File: config.mk
export PLATFORM = ihp-sg13g2
export DESIGN_NAME = argon_fetch_queue_flat
export DESIGN_NICKNAME = d
export VERILOG_FILES = /design/src/rtl/argon_pkg.sv /design/src/rtl/argon_fetch_queue_if.sv /design/src/rtl/argon_fifo.sv /design/src/rtl/argon_fetch_queue.sv /design/src/flat_wrapper.sv
export SDC_FILE = /design/constraint.sdc
export NUM_CORES = 1
export LEC_CHECK = 0
export BUFFER_PORTS_ARGS = -buffer_cell sg13g2_buf_2
export CAP_MARGIN = 20
export CORE_ASPECT_RATIO = 0.75
export CORE_UTILIZATION = 28
export CTS_CLUSTER_SIZE = 7
export DETAILED_ROUTE_END_ITERATION = 6
export GPL_TIMING_DRIVEN = 0
export HOLD_SLACK_MARGIN = 0.06
export PLACE_DENSITY = 0.53
export REMOVE_ABC_BUFFERS = 1
export SLEW_MARGIN = 5
export SYNTH_ARGS = -nofsm -noshare
export SYNTH_HDL_FRONTEND = slang
export SYNTH_SLANG_ARGS = --single-unit
File: constraint.sdc
create_clock -name i_clk -period 1.7 [get_ports i_clk]
set_input_delay 0.17 -clock i_clk [delete_from_list [all_inputs] [get_ports i_clk]]
set_output_delay 0.17 -clock i_clk [all_outputs]
set_load 0.1 [all_outputs]
File: src/rtl/argon_pkg.sv
// Shared Argon front-end definitions: fetch FSM encoding and the default
// address/instruction widths used across the core.
package argon_pkg;

    localparam int ARGON_ADDR_WIDTH  = 16;
    localparam int ARGON_INSTR_WIDTH = 32;

    typedef enum logic [1:0] {
        IDLE  = 2'd0,
        REQ   = 2'd1,
        DRAIN = 2'd2
    } fetch_state_e;

endpackage

File: src/rtl/argon_fetch_queue_if.sv
// Fetch-queue bus bundle: memory read port (re/busy) plus decode valid/ready port.
interface argon_fetch_queue_if
    import argon_pkg::*;
#(
    parameter int ADDR_WIDTH  = ARGON_ADDR_WIDTH,
    parameter int INSTR_WIDTH = ARGON_INSTR_WIDTH,
    parameter int DEPTH       = 4
);

    localparam int CNT_WIDTH = $clog2(DEPTH) + 1;

    logic [ADDR_WIDTH-1:0]  mem_address;
    logic                   mem_re;
    logic [INSTR_WIDTH-1:0] mem_data;
    logic                   mem_busy;

    logic                   instr_valid;
    logic [INSTR_WIDTH-1:0] instr;
    logic [ADDR_WIDTH-1:0]  instr_pc;
    logic                   instr_ready;
    logic [CNT_WIDTH-1:0]   count;

    modport master (
        output mem_address, mem_re, instr_valid, instr, instr_pc, count,
        input  mem_data, mem_busy, instr_ready
    );

    modport slave (
        input  mem_address, mem_re, instr_valid, instr, instr_pc, count,
        output mem_data, mem_busy, instr_ready
    );

endinterface

File: src/rtl/argon_fifo.sv
// DEPTH-entry synchronous FIFO of {pc, instr}; flush empties it in one cycle
// and takes priority over any same-cycle push or pop.
module argon_fifo
    import argon_pkg::*;
#(
    parameter int ADDR_WIDTH  = ARGON_ADDR_WIDTH,
    parameter int INSTR_WIDTH = ARGON_INSTR_WIDTH,
    parameter int DEPTH       = 4,
    localparam int PTR_W      = $clog2(DEPTH),
    localparam int CNT_W      = $clog2(DEPTH) + 1
) (
    input  logic                   i_clk,
    input  logic                   i_reset_n,
    input  logic                   i_push,
    input  logic [ADDR_WIDTH-1:0]  i_push_pc,
    input  logic [INSTR_WIDTH-1:0] i_push_instr,
    input  logic                   i_pop,
    input  logic                   i_flush,
    output logic                   o_head_valid,
    output logic [ADDR_WIDTH-1:0]  o_head_pc,
    output logic [INSTR_WIDTH-1:0] o_head_instr,
    output logic [CNT_W-1:0]       o_count
);

    typedef struct packed {
        logic [ADDR_WIDTH-1:0]  pc;
        logic [INSTR_WIDTH-1:0] instr;
    } entry_t;

    entry_t           mem_q [DEPTH];
    logic [PTR_W-1:0] wr_ptr_q, wr_ptr_d;
    logic [PTR_W-1:0] rd_ptr_q, rd_ptr_d;
    logic [CNT_W-1:0] count_q, count_d;
    logic             write_en;

    assign write_en = i_push & ~i_flush;

    always_comb begin
        wr_ptr_d = wr_ptr_q;
        rd_ptr_d = rd_ptr_q;
        count_d  = count_q;
        if (i_flush) begin
            wr_ptr_d = '0;
            rd_ptr_d = '0;
            count_d  = '0;
        end else begin
            if (i_push) begin
                wr_ptr_d = wr_ptr_q + PTR_W'(1);
            end
            if (i_pop) begin
                rd_ptr_d = rd_ptr_q + PTR_W'(1);
            end
            count_d = count_q + CNT_W'(i_push) - CNT_W'(i_pop);
        end
    end

    always_ff @(posedge i_clk or negedge i_reset_n) begin
        if (!i_reset_n) begin
            wr_ptr_q <= '0;
            rd_ptr_q <= '0;
            count_q  <= '0;
        end else begin
            wr_ptr_q <= wr_ptr_d;
            rd_ptr_q <= rd_ptr_d;
            count_q  <= count_d;
        end
    end

    // Storage needs no reset: an entry is only observed once count covers it.
    always_ff @(posedge i_clk) begin
        if (write_en) begin
            mem_q[wr_ptr_q] <= {i_push_pc, i_push_instr};
        end
    end

    assign o_head_valid = (count_q != '0);
    assign o_head_pc    = mem_q[rd_ptr_q].pc;
    assign o_head_instr = mem_q[rd_ptr_q].instr;
    assign o_count      = count_q;

endmodule

File: src/rtl/argon_fetch_queue.sv
// Decoupled Argon instruction prefetcher: issues sequential reads, queues
// {pc, instr} and presents them to decode; supports redirect and halt.
module argon_fetch_queue
    import argon_pkg::*;
#(
    parameter int ADDR_WIDTH                  = ARGON_ADDR_WIDTH,
    parameter int INSTR_WIDTH                 = ARGON_INSTR_WIDTH,
    parameter int DEPTH                       = 4,
    parameter logic [ADDR_WIDTH-1:0] PC_STEP  = ADDR_WIDTH'(1),
    parameter logic [ADDR_WIDTH-1:0] RESET_PC = '0
) (
    input  logic                  i_clk,
    input  logic                  i_reset_n,
    input  logic                  i_halt,
    input  logic                  i_redirect,
    input  logic [ADDR_WIDTH-1:0] i_redirect_pc,
    argon_fetch_queue_if.master   fq
);

    localparam int CNT_W = $clog2(DEPTH) + 1;

    fetch_state_e          state_q, state_d;
    logic [ADDR_WIDTH-1:0] fetch_pc_q, fetch_pc_d;
    logic [ADDR_WIDTH-1:0] mem_addr_q, mem_addr_d;
    logic                  mem_re_q, mem_re_d;

    logic                   complete;
    logic                   push;
    logic                   pop;
    logic                   space;
    logic                   issue_ok;
    logic [ADDR_WIDTH-1:0]  seq_pc;
    logic [CNT_W-1:0]       count;
    logic [CNT_W-1:0]       count_next;
    logic                   head_valid;
    logic [ADDR_WIDTH-1:0]  head_pc;
    logic [INSTR_WIDTH-1:0] head_instr;

    // Slot reservation: a read may only be issued if the queue will still have
    // room after this cycle, so the returning data can never overflow it.
    always_comb begin
        complete   = mem_re_q & ~fq.mem_busy;
        push       = complete & (state_q == REQ) & ~i_redirect;
        pop        = head_valid & fq.instr_ready;
        count_next = i_redirect ? '0 : (count + CNT_W'(push) - CNT_W'(pop));
        space      = (count_next < CNT_W'(DEPTH));
        issue_ok   = ~i_halt & space;
        seq_pc     = fetch_pc_q + PC_STEP;
    end

    always_ff @(posedge i_clk or negedge i_reset_n) begin
        if (!i_reset_n) begin
            state_q    <= IDLE;
            fetch_pc_q <= RESET_PC;
            mem_re_q   <= 1'b0;
            mem_addr_q <= '0;
        end else begin
            state_q    <= state_d;
            fetch_pc_q <= fetch_pc_d;
            mem_re_q   <= mem_re_d;
            mem_addr_q <= mem_addr_d;
        end
    end

    always_comb begin
        state_d = state_q;
        case (state_q)
            IDLE: begin
                if (issue_ok && !i_redirect) begin
                    state_d = REQ;
                end
            end
            REQ: begin
                if (i_redirect) begin
                    state_d = fq.mem_busy ? DRAIN : IDLE;
                end else if (complete && !issue_ok) begin
                    state_d = IDLE;
                end
            end
            DRAIN: begin
                if (!fq.mem_busy) begin
                    state_d = IDLE;
                end
            end
            default: state_d = IDLE;
        endcase
    end

    // A read held in DRAIN belongs to the old stream; only fetch_pc follows
    // the redirect while the memory finishes it.
    always_comb begin
        fetch_pc_d = i_redirect ? i_redirect_pc : fetch_pc_q;
        mem_re_d   = mem_re_q;
        mem_addr_d = mem_addr_q;
        case (state_q)
            IDLE: begin
                mem_re_d = 1'b0;
                if (issue_ok && !i_redirect) begin
                    mem_re_d   = 1'b1;
                    mem_addr_d = fetch_pc_q;
                end
            end
            REQ: begin
                if (i_redirect) begin
                    if (!fq.mem_busy) begin
                        mem_re_d = 1'b0;
                    end
                end else if (complete) begin
                    fetch_pc_d = seq_pc;
                    if (issue_ok) begin
                        mem_addr_d = seq_pc;
                    end else begin
                        mem_re_d = 1'b0;
                    end
                end
            end
            DRAIN: begin
                if (!fq.mem_busy) begin
                    mem_re_d = 1'b0;
                end
            end
            default: mem_re_d = 1'b0;
        endcase
    end

    argon_fifo #(
        .ADDR_WIDTH  (ADDR_WIDTH),
        .INSTR_WIDTH (INSTR_WIDTH),
        .DEPTH       (DEPTH)
    ) u_fifo (
        .i_clk        (i_clk),
        .i_reset_n    (i_reset_n),
        .i_push       (push),
        .i_push_pc    (fetch_pc_q),
        .i_push_instr (fq.mem_data),
        .i_pop        (pop),
        .i_flush      (i_redirect),
        .o_head_valid (head_valid),
        .o_head_pc    (head_pc),
        .o_head_instr (head_instr),
        .o_count      (count)
    );

    assign fq.mem_re      = mem_re_q;
    assign fq.mem_address = mem_addr_q;
    assign fq.instr_valid = head_valid;
    assign fq.instr       = head_instr;
    assign fq.instr_pc    = head_pc;
    assign fq.count       = count;

endmodule

File: src/flat_wrapper.sv
// flat-port wrapper written by rule: the top's interface ports become plain ports
module argon_fetch_queue_flat import argon_pkg::*;
#(
    parameter int ADDR_WIDTH                  = ARGON_ADDR_WIDTH,
    parameter int INSTR_WIDTH                 = ARGON_INSTR_WIDTH,
    parameter int DEPTH                       = 4,
    parameter logic [ADDR_WIDTH-1:0] PC_STEP  = ADDR_WIDTH'(1),
    parameter logic [ADDR_WIDTH-1:0] RESET_PC = '0
)
  (i_clk, i_reset_n, i_halt, i_redirect, i_redirect_pc, fq_mem_address, fq_mem_re, fq_instr_valid, fq_instr, fq_instr_pc, fq_count, fq_mem_data, fq_mem_busy, fq_instr_ready);
  argon_fetch_queue_if #(.ADDR_WIDTH(ADDR_WIDTH), .INSTR_WIDTH(INSTR_WIDTH), .DEPTH(DEPTH)) fq_i ();
  input  logic i_clk;
  input  logic i_reset_n;
  input  logic i_halt;
  input  logic i_redirect;
  input  logic [ADDR_WIDTH-1:0] i_redirect_pc;
  output wire logic [$bits(fq_i.mem_address)-1:0] fq_mem_address;
  output wire logic [$bits(fq_i.mem_re)-1:0] fq_mem_re;
  output wire logic [$bits(fq_i.instr_valid)-1:0] fq_instr_valid;
  output wire logic [$bits(fq_i.instr)-1:0] fq_instr;
  output wire logic [$bits(fq_i.instr_pc)-1:0] fq_instr_pc;
  output wire logic [$bits(fq_i.count)-1:0] fq_count;
  input wire logic [$bits(fq_i.mem_data)-1:0] fq_mem_data;
  input wire logic [$bits(fq_i.mem_busy)-1:0] fq_mem_busy;
  input wire logic [$bits(fq_i.instr_ready)-1:0] fq_instr_ready;
  assign fq_mem_address = fq_i.mem_address;
  assign fq_mem_re = fq_i.mem_re;
  assign fq_instr_valid = fq_i.instr_valid;
  assign fq_instr = fq_i.instr;
  assign fq_instr_pc = fq_i.instr_pc;
  assign fq_count = fq_i.count;
  assign fq_i.mem_data = fq_mem_data;
  assign fq_i.mem_busy = fq_mem_busy;
  assign fq_i.instr_ready = fq_instr_ready;
  argon_fetch_queue #(.ADDR_WIDTH(ADDR_WIDTH), .INSTR_WIDTH(INSTR_WIDTH), .DEPTH(DEPTH), .PC_STEP(PC_STEP), .RESET_PC(RESET_PC)) u_core (.i_clk(i_clk), .i_reset_n(i_reset_n), .i_halt(i_halt), .i_redirect(i_redirect), .i_redirect_pc(i_redirect_pc), .fq(fq_i));
endmodule
==> results.yml, run 1 <==
logic_synthesis:
  synthSimpleGateAreaFrac: 0.0448
  synth_area_leaders: "dfrbpq_1 (59%), mux2_1 (19%), mux4_1 (9.4%)"
  synth_compound_area_frac: 0.0178
  synth_cells: 738
  synth_comb_area_leader: "multiplexers"
  synth_area_per_cell_um2: 26.4
  ys.flop_type: "dfrbpq_1"
  yosysWarnings: 1
  synth_top_cell_area_share: 0.588
  synthesis.area_um2: 19500
  muxShareOfSynthArea: 0.282
  synth_largest_area_cell: "dfrbpq_1"
  ys_seq_elements: 234
  synth_xor_area_frac: 0.0291
  synth_seq_area_share: 0.588
  ys_types: 36
sta:
  setup_viol: 0
  hold_viol: 0
  maxSlewHeadroom: 0.867
  worst_slew_pin_slew_ns: 0.333
  drv_fanout: 0
  timing.setup.tns_ns: 0
  rsz0062_at_grt: "no"
  fin_crit_ns: 1.56
  fmax_mhz: 641
  min_period_over_period: 0.917
  finClkSkew_ns: 0.00567
  setup_ws_ns: 0.140
  final_max_slew_viol_count: 0
drt:
  drt-total-wl_um: 39000
  drc: 0
  vias: 6405
  final_antenna_net_count: 0
  drtPass1Iterations: 4
  post_drt_via_cell_ratio: 5.73
  drtIter0Drc: 170
  post_drt_wl_per_cell_um: 34.9
global_route:
  grt_pass1_vias: 7365
  grt.busiest_layer: "Metal2"
  overflow: 0
  use_metal3: 0.102
  grt_usage: 0.0571
  use_metal2: 0.129
  metal4_usage: 0
  grt_max_degree: 9
  grt_pass1_wl_um: 57500
  antenna_found_initial: 0
setup_path:
  path_class: "flip-flop to flip-flop"
  end_kind: "flip-flop"
  crit_family: "compound AO/OA/AOI/OAI gates"
  critPathMaxFanout: 7
  start_kind: "flip-flop"
  worst-endpoint-arrival_ns: 1.70
  worstPathRequired_ns: 1.84
  r2r_setup_slack_ns: 0.14
  crit_path_cell_trace: "nor2b_2 -> buf_2 -> nand4_1 -> a221oi_1 -> a21oi_2 -> buf_1 -> mux2_1"
  cp_num_buf_inv: 2
  max_stage_delay_ns: 0.25
  cpMaxStageDelayCell: "dfrbpq_1"
final_layout:
  layout.nets: 1167
  layout-drive-gt1-share: 0.202
  area_growth_pct: 25.8
  final_util: 0.355
  diodes: 0
die:
  tap_cells: 0
  core_area_um2: 69000
  fp.dieW_um: 340
  die-area_um2: 89500
  die_height_um: 263
  ioPinCount: 123
  rows: 60
  start_util: 0.282
clock_network:
  clock_latency_ns: 0.26
  cts-htree-levels: 3
  clk_path_buf_depth: 3
  root_buffer: "buf_16"
  cts_buffers: 43
  cts_tree: "done"
  cts.clk_slew.worst_paths_ns: 0.02
  cts.sink_count: 234
pwr:
  power.density_nw_per_um2: 740
  leakage_nw: 2960
  vdd_drop_max_mv: 9.89
placed_design:
  place_ws_ns: -0.567
  gpl.final_weighted_congestion: 0.513
  port_buffers: 122
  hpwl_um: 29000
hold_path:
  hold_path_class: "primary input to flip-flop"
run_status:
  status: "completed"
job:
  drv_cap: 0
## path summary, 6_finish.rpt
path                       cells past startpoint                        from                    endpoint
setup / recovery                               7           u_core.state_q[0]   u_core.fq.mem_address[12]
hold / removal                                 3           i_redirect_pc[10]       u_core.fetch_pc_q[10]
setup reg to reg                               7           u_core.state_q[0]   u_core.fq.mem_address[12]
hold reg to reg                                2  u_core.u_fifo.mem_q[2][40]  u_core.u_fifo.mem_q[2][40]
max in group asynchronous                      4                   i_reset_n   u_core.u_fifo.rd_ptr_q[0]
min in group asynchronous                      2                   i_reset_n   u_core.u_fifo.wr_ptr_q[0]
## report_power, final
group | total (W) | internal, W | switching (W)
clock network | 0.00606 | 0.00419 | 0.00187
logic | 0.00378 | 0.00137 | 0.00241
registers | 0.00830 | 0.00808 | 0.000219
## final cells by class
class	count	area [um^2]
inverters	11	59.9
clock buffers	49	2220
fillers	4212	44500
flip-flops and latches	234	11500
tie cells	192	1390
repair buffers	209	2080
clock inverters	1	10.9
multi-input cells	422	7280
## logic make-up after synthesis
logic type | after synthesis
multiplexers | 250
flip-flops | 234
AND/OR/NAND/NOR | 97
buffers and inverters | 81
XOR/XNOR | 39
AO/OA/AOI/OAI | 36
other | 1
## tightest hold or removal path, cell delays in order
cell and delay (ns):
buf_2 0.07, nand2_1 0.04, o21ai_1 0.04
## cells in the mapped netlist (2+ instances only)
cell type    n
dfrbpq_1   234
mux2_1     202
mux4_1      48
buf_1       43
nand2_1     34
xnor2_1     31
o21ai_1     24
buf_2       18
nor2_1      16
inv_1       11
nor3_1      10
nand3_1      8
xor2_1       8
a21oi_1      7
nand2b_1     5
buf_4        4
buf_8        4
nand4_1      4
nor4_1       3
nor4_2       3
a21o_1       2
and2_1       2
nand3b_1     2
nor2b_2      2
or2_1        2
## repair_timing
action | CTS | global route
setup buffers | 5 | 5
hold buffers | 9 | 0
endpoints found under the hold margin | 9 | 0
setup endpoints to repair | 232 | 172
pin swaps | 5 | 2
cloned | 0 | 0
resized for setup | 41 | 25
## per-layer routing
| metal | routed length, um | share of wire |
|---|---|---|
| Metal3 | 19000 | 0.49 |
| Metal2 | 19900 | 0.51 |
| Metal4 | 43 | 0.0011 |
| Metal5 | 0 | 0 |
## cells in the final DEF (no fill, tap or decap)
cell type and n:
a21o_1 2, a21oi_1 7, a21oi_2 1, a221oi_1 1, a22oi_1 1, and2_1 2, and4_1 1, buf_1 34
buf_16 49, buf_2 140, buf_4 22, buf_8 4, dfrbpq_1 233, dfrbpq_2 1, dlygate4sd3_1 9, inv_1 11
inv_4 1, mux2_1 202, mux4_1 48, nand2_1 34, nand2_2 1, nand2b_1 5, nand2b_2 1, nand3_1 8
nand3b_1 2, nand4_1 4, nor2_1 16, nor2_2 1, nor2b_1 1, nor2b_2 2, nor3_1 10, nor4_1 3
nor4_2 3, o21ai_1 24, or2_1 2, or3_1 1, tiehi 192, xnor2_1 31, xor2_1 8
## registers in the layout, indices dropped and copies added (netlist names)
name and cells:
u_core.state_q 2, u_core.u_fifo.rd_ptr_q 2, u_core.u_fifo.o_count 3, u_core.fq.mem_re 1, u_core.u_fifo.wr_ptr_q 2, u_core.u_fifo.mem_q 192, u_core.fq.mem_address 16, u_core.fetch_pc_q 16
## stage by stage
stage                     instance area (um^2)  total power [W]  cells  hold WS (ns)
final                                    24500           0.0181   1118        0.0941
after global routing                     24500           0.0187   1118        0.0715
after CTS                                24300           0.0183   1113        0.0622
after detailed placement                 21800           0.0121   1049         0.278
after global placement                   21300           0.0124    981         0.274
after floorplan                          20200           0.0115    859         0.226
No activity file was read; power rests on OpenSTA's default activity.
==> run 2, diff against run 1 <==
--- a/config.mk
+++ b/config.mk
@@ -8,12 +8,14 @@
 export BUFFER_PORTS_ARGS = -buffer_cell sg13g2_buf_2
 export CAP_MARGIN = 20
 export CORE_ASPECT_RATIO = 0.75
+export CORE_MARGIN = 20
 export CORE_UTILIZATION = 28
 export CTS_CLUSTER_SIZE = 7
 export DETAILED_ROUTE_END_ITERATION = 6
 export GPL_TIMING_DRIVEN = 0
 export HOLD_SLACK_MARGIN = 0.06
 export PLACE_DENSITY = 0.53
+export RECOVER_POWER = 50
 export REMOVE_ABC_BUFFERS = 1
 export SLEW_MARGIN = 5
 export SYNTH_ARGS = -nofsm -noshare
==> results.yml, run 2 (synthesized netlist as in run 1, its figures left out) <==
final_layout:
  design_area_um2: 24500
  regMostFlops: "u_core.u_fifo.mem_q"
  fin_cells: 1117
  mostFrequentLayoutCell: "dfrbpq_1"
  layout.nets: 1166
  most-common-layout-cells: "dfrbpq_1 (232), mux2_1 (202), tiehi (192), buf_2 (106), buf_1 (64)"
  area_growth_pct: 25.6
  largest_reg_flops: 192
  diodes: 0
  layout-drive-gt1-share: 0.172
placed_design:
  gpl.final_weighted_congestion: 0.502
  hpwl_um: 29900
  place_ws_ns: -0.482
  dp.cells: 1052
  dpl_cell_area_um2: 21800
  port_buffers: 122
setup_path:
  crit_family: "buffers and inverters"
  end_kind: "flip-flop"
  rr_startpoint: "u_core.state_q[1]"
  worstPathRequired_ns: 1.84
  r2r_setup_slack_ns: 0.11
  crit_path_cell_trace: "nand2b_2 -> nor2_2 -> buf_2 -> nand4_1 -> buf_1 -> buf_2 -> mux2_1"
  crit_top_cell: "buf_2"
  cp-startpoint: "u_core.state_q[1]"
  reg2reg_depth: 7
  r2r-end: "u_core.u_fifo.mem_q[3][35]"
  max_stage_delay_ns: 0.25
  path_class: "flip-flop to flip-flop"
  start_kind: "flip-flop"
  critPathMaxFanout: 8
  cp_num_buf_inv: 3
  worst-endpoint-arrival_ns: 1.73
  cpMaxStageDelayCell: "buf_1"
pwr:
  vdd_drop_max_mv: 6.75
  power.density_nw_per_um2: 740
  leakage_nw: 2880
hold_path:
  hold_end: "u_core.fetch_pc_q[8]"
  hold_path_class: "primary input to flip-flop"
  hold_depth: 3
  hold_path_startpoint: "i_redirect_pc[8]"
sta:
  min_period_over_period: 0.935
  hold_slack_ns: 0.102
  fin_crit_ns: 1.59
  drv_fanout: 0
  maxSlewHeadroom: 0.804
  fmax_mhz: 629
  finClkSkew_ns: 0.00588
  setup_viol: 0
  final_max_slew_viol_count: 0
  hold_viol: 0
  rsz0062_at_grt: "no"
  worst_slew_pin_slew_ns: 0.491
  setup_ws_ns: 0.110
global_route:
  grt_max_degree: 9
  grt_pass1_wl_um: 58400
  antenna_found_initial: 0
  grt_usage: 0.0560
  grt_pass1_vias: 7496
  overflow: 0
die:
  rows: 59
  ioPinCount: 123
  die-area_um2: 92500
  fp.dieW_um: 345
  die_height_um: 268
  tap_cells: 0
  core_area_um2: 67900
  start_util: 0.287
drt:
  drc: 0
  drt-total-wl_um: 39300
  drtIter0Drc: 154
  post_drt_wl_per_cell_um: 35.2
  post_drt_via_cell_ratio: 5.75
  drtPass1Iterations: 4
  final_antenna_net_count: 0
  vias: 6425
clock_network:
  clock_latency_ns: 0.27
  root_buffer: "buf_16"
  cts-htree-levels: 3
  cts_tree: "done"
  cts.clk_slew.worst_paths_ns: 0.02
  clk_path_buf_depth: 3
  cts_buffers: 43
  cts.sink_count: 234
job:
  drv_cap: 0
run_status:
  status: "completed"
-- run 2: tightest hold or removal path: cells and delay by family --
family          cells  cell delay [ns]
buf+inv             1             0.08
simple gates        1             0.04
compound gates      1             0.04
-- run 2: how the worst max path moves through the flow --
stage,endpoint,cells past startpoint
finish,u_core.u_fifo.mem_q[3][35],7
global route,u_core.u_fifo.mem_q[2][47],8
CTS,fq_instr[7],4
detailed placement,u_core.u_fifo.mem_q[2][15],9
global placement,u_core.u_fifo.mem_q[2][37],4
floorplan,u_core.u_fifo.mem_q[2][37],4
-- run 2: area by class of cell --
class / count / area (um^2)
inverter: 11 / 59.9
tie: 192 / 1390
fill: 4132 / 43400
sequential: 234 / 11500
clock inverter: 1 / 10.9
clock buffer: 49 / 2220
multi-input combinational: 422 / 7280
timing repair buffer: 208 / 2040
-- run 2: routing by layer --
layer	global-route usage	routed length, um	up-vias
Metal5	0	0	-
Metal4	0	154	0
Metal3	0.103	19600	29
Metal2	0.122	19500	2948
Metal1	-	-	3448
-- run 2: report_power, final --
part / switching (W) / total (W) / internal, W
Sequential: 0.000214 / 0.00830 / 0.00808
Combinational: 0.00242 / 0.00376 / 0.00134
Clock: 0.00187 / 0.00606 / 0.00419
-- run 2: stage by stage --
stage | util | TNS [ns] | power, W
floorplan | - | -309.99 | 0.0115
global placement | 0.314 | -701.54 | 0.0124
detailed placement | 0.321 | -63.75 | 0.0122
CTS | 0.361 | 0 | 0.0184
global route | 0.361 | 0 | 0.0187
finish | 0.361 | 0 | 0.0181
-- run 2: repair_timing --
action / in CTS / in global routing
pin swaps: 3 / 0
endpoints found under the setup margin: 231 / 140
hold buffers: 12 / 1
setup buffers: 6 / 0
hold endpoints to repair: 12 / 1
gates resized for setup: 60 / 16
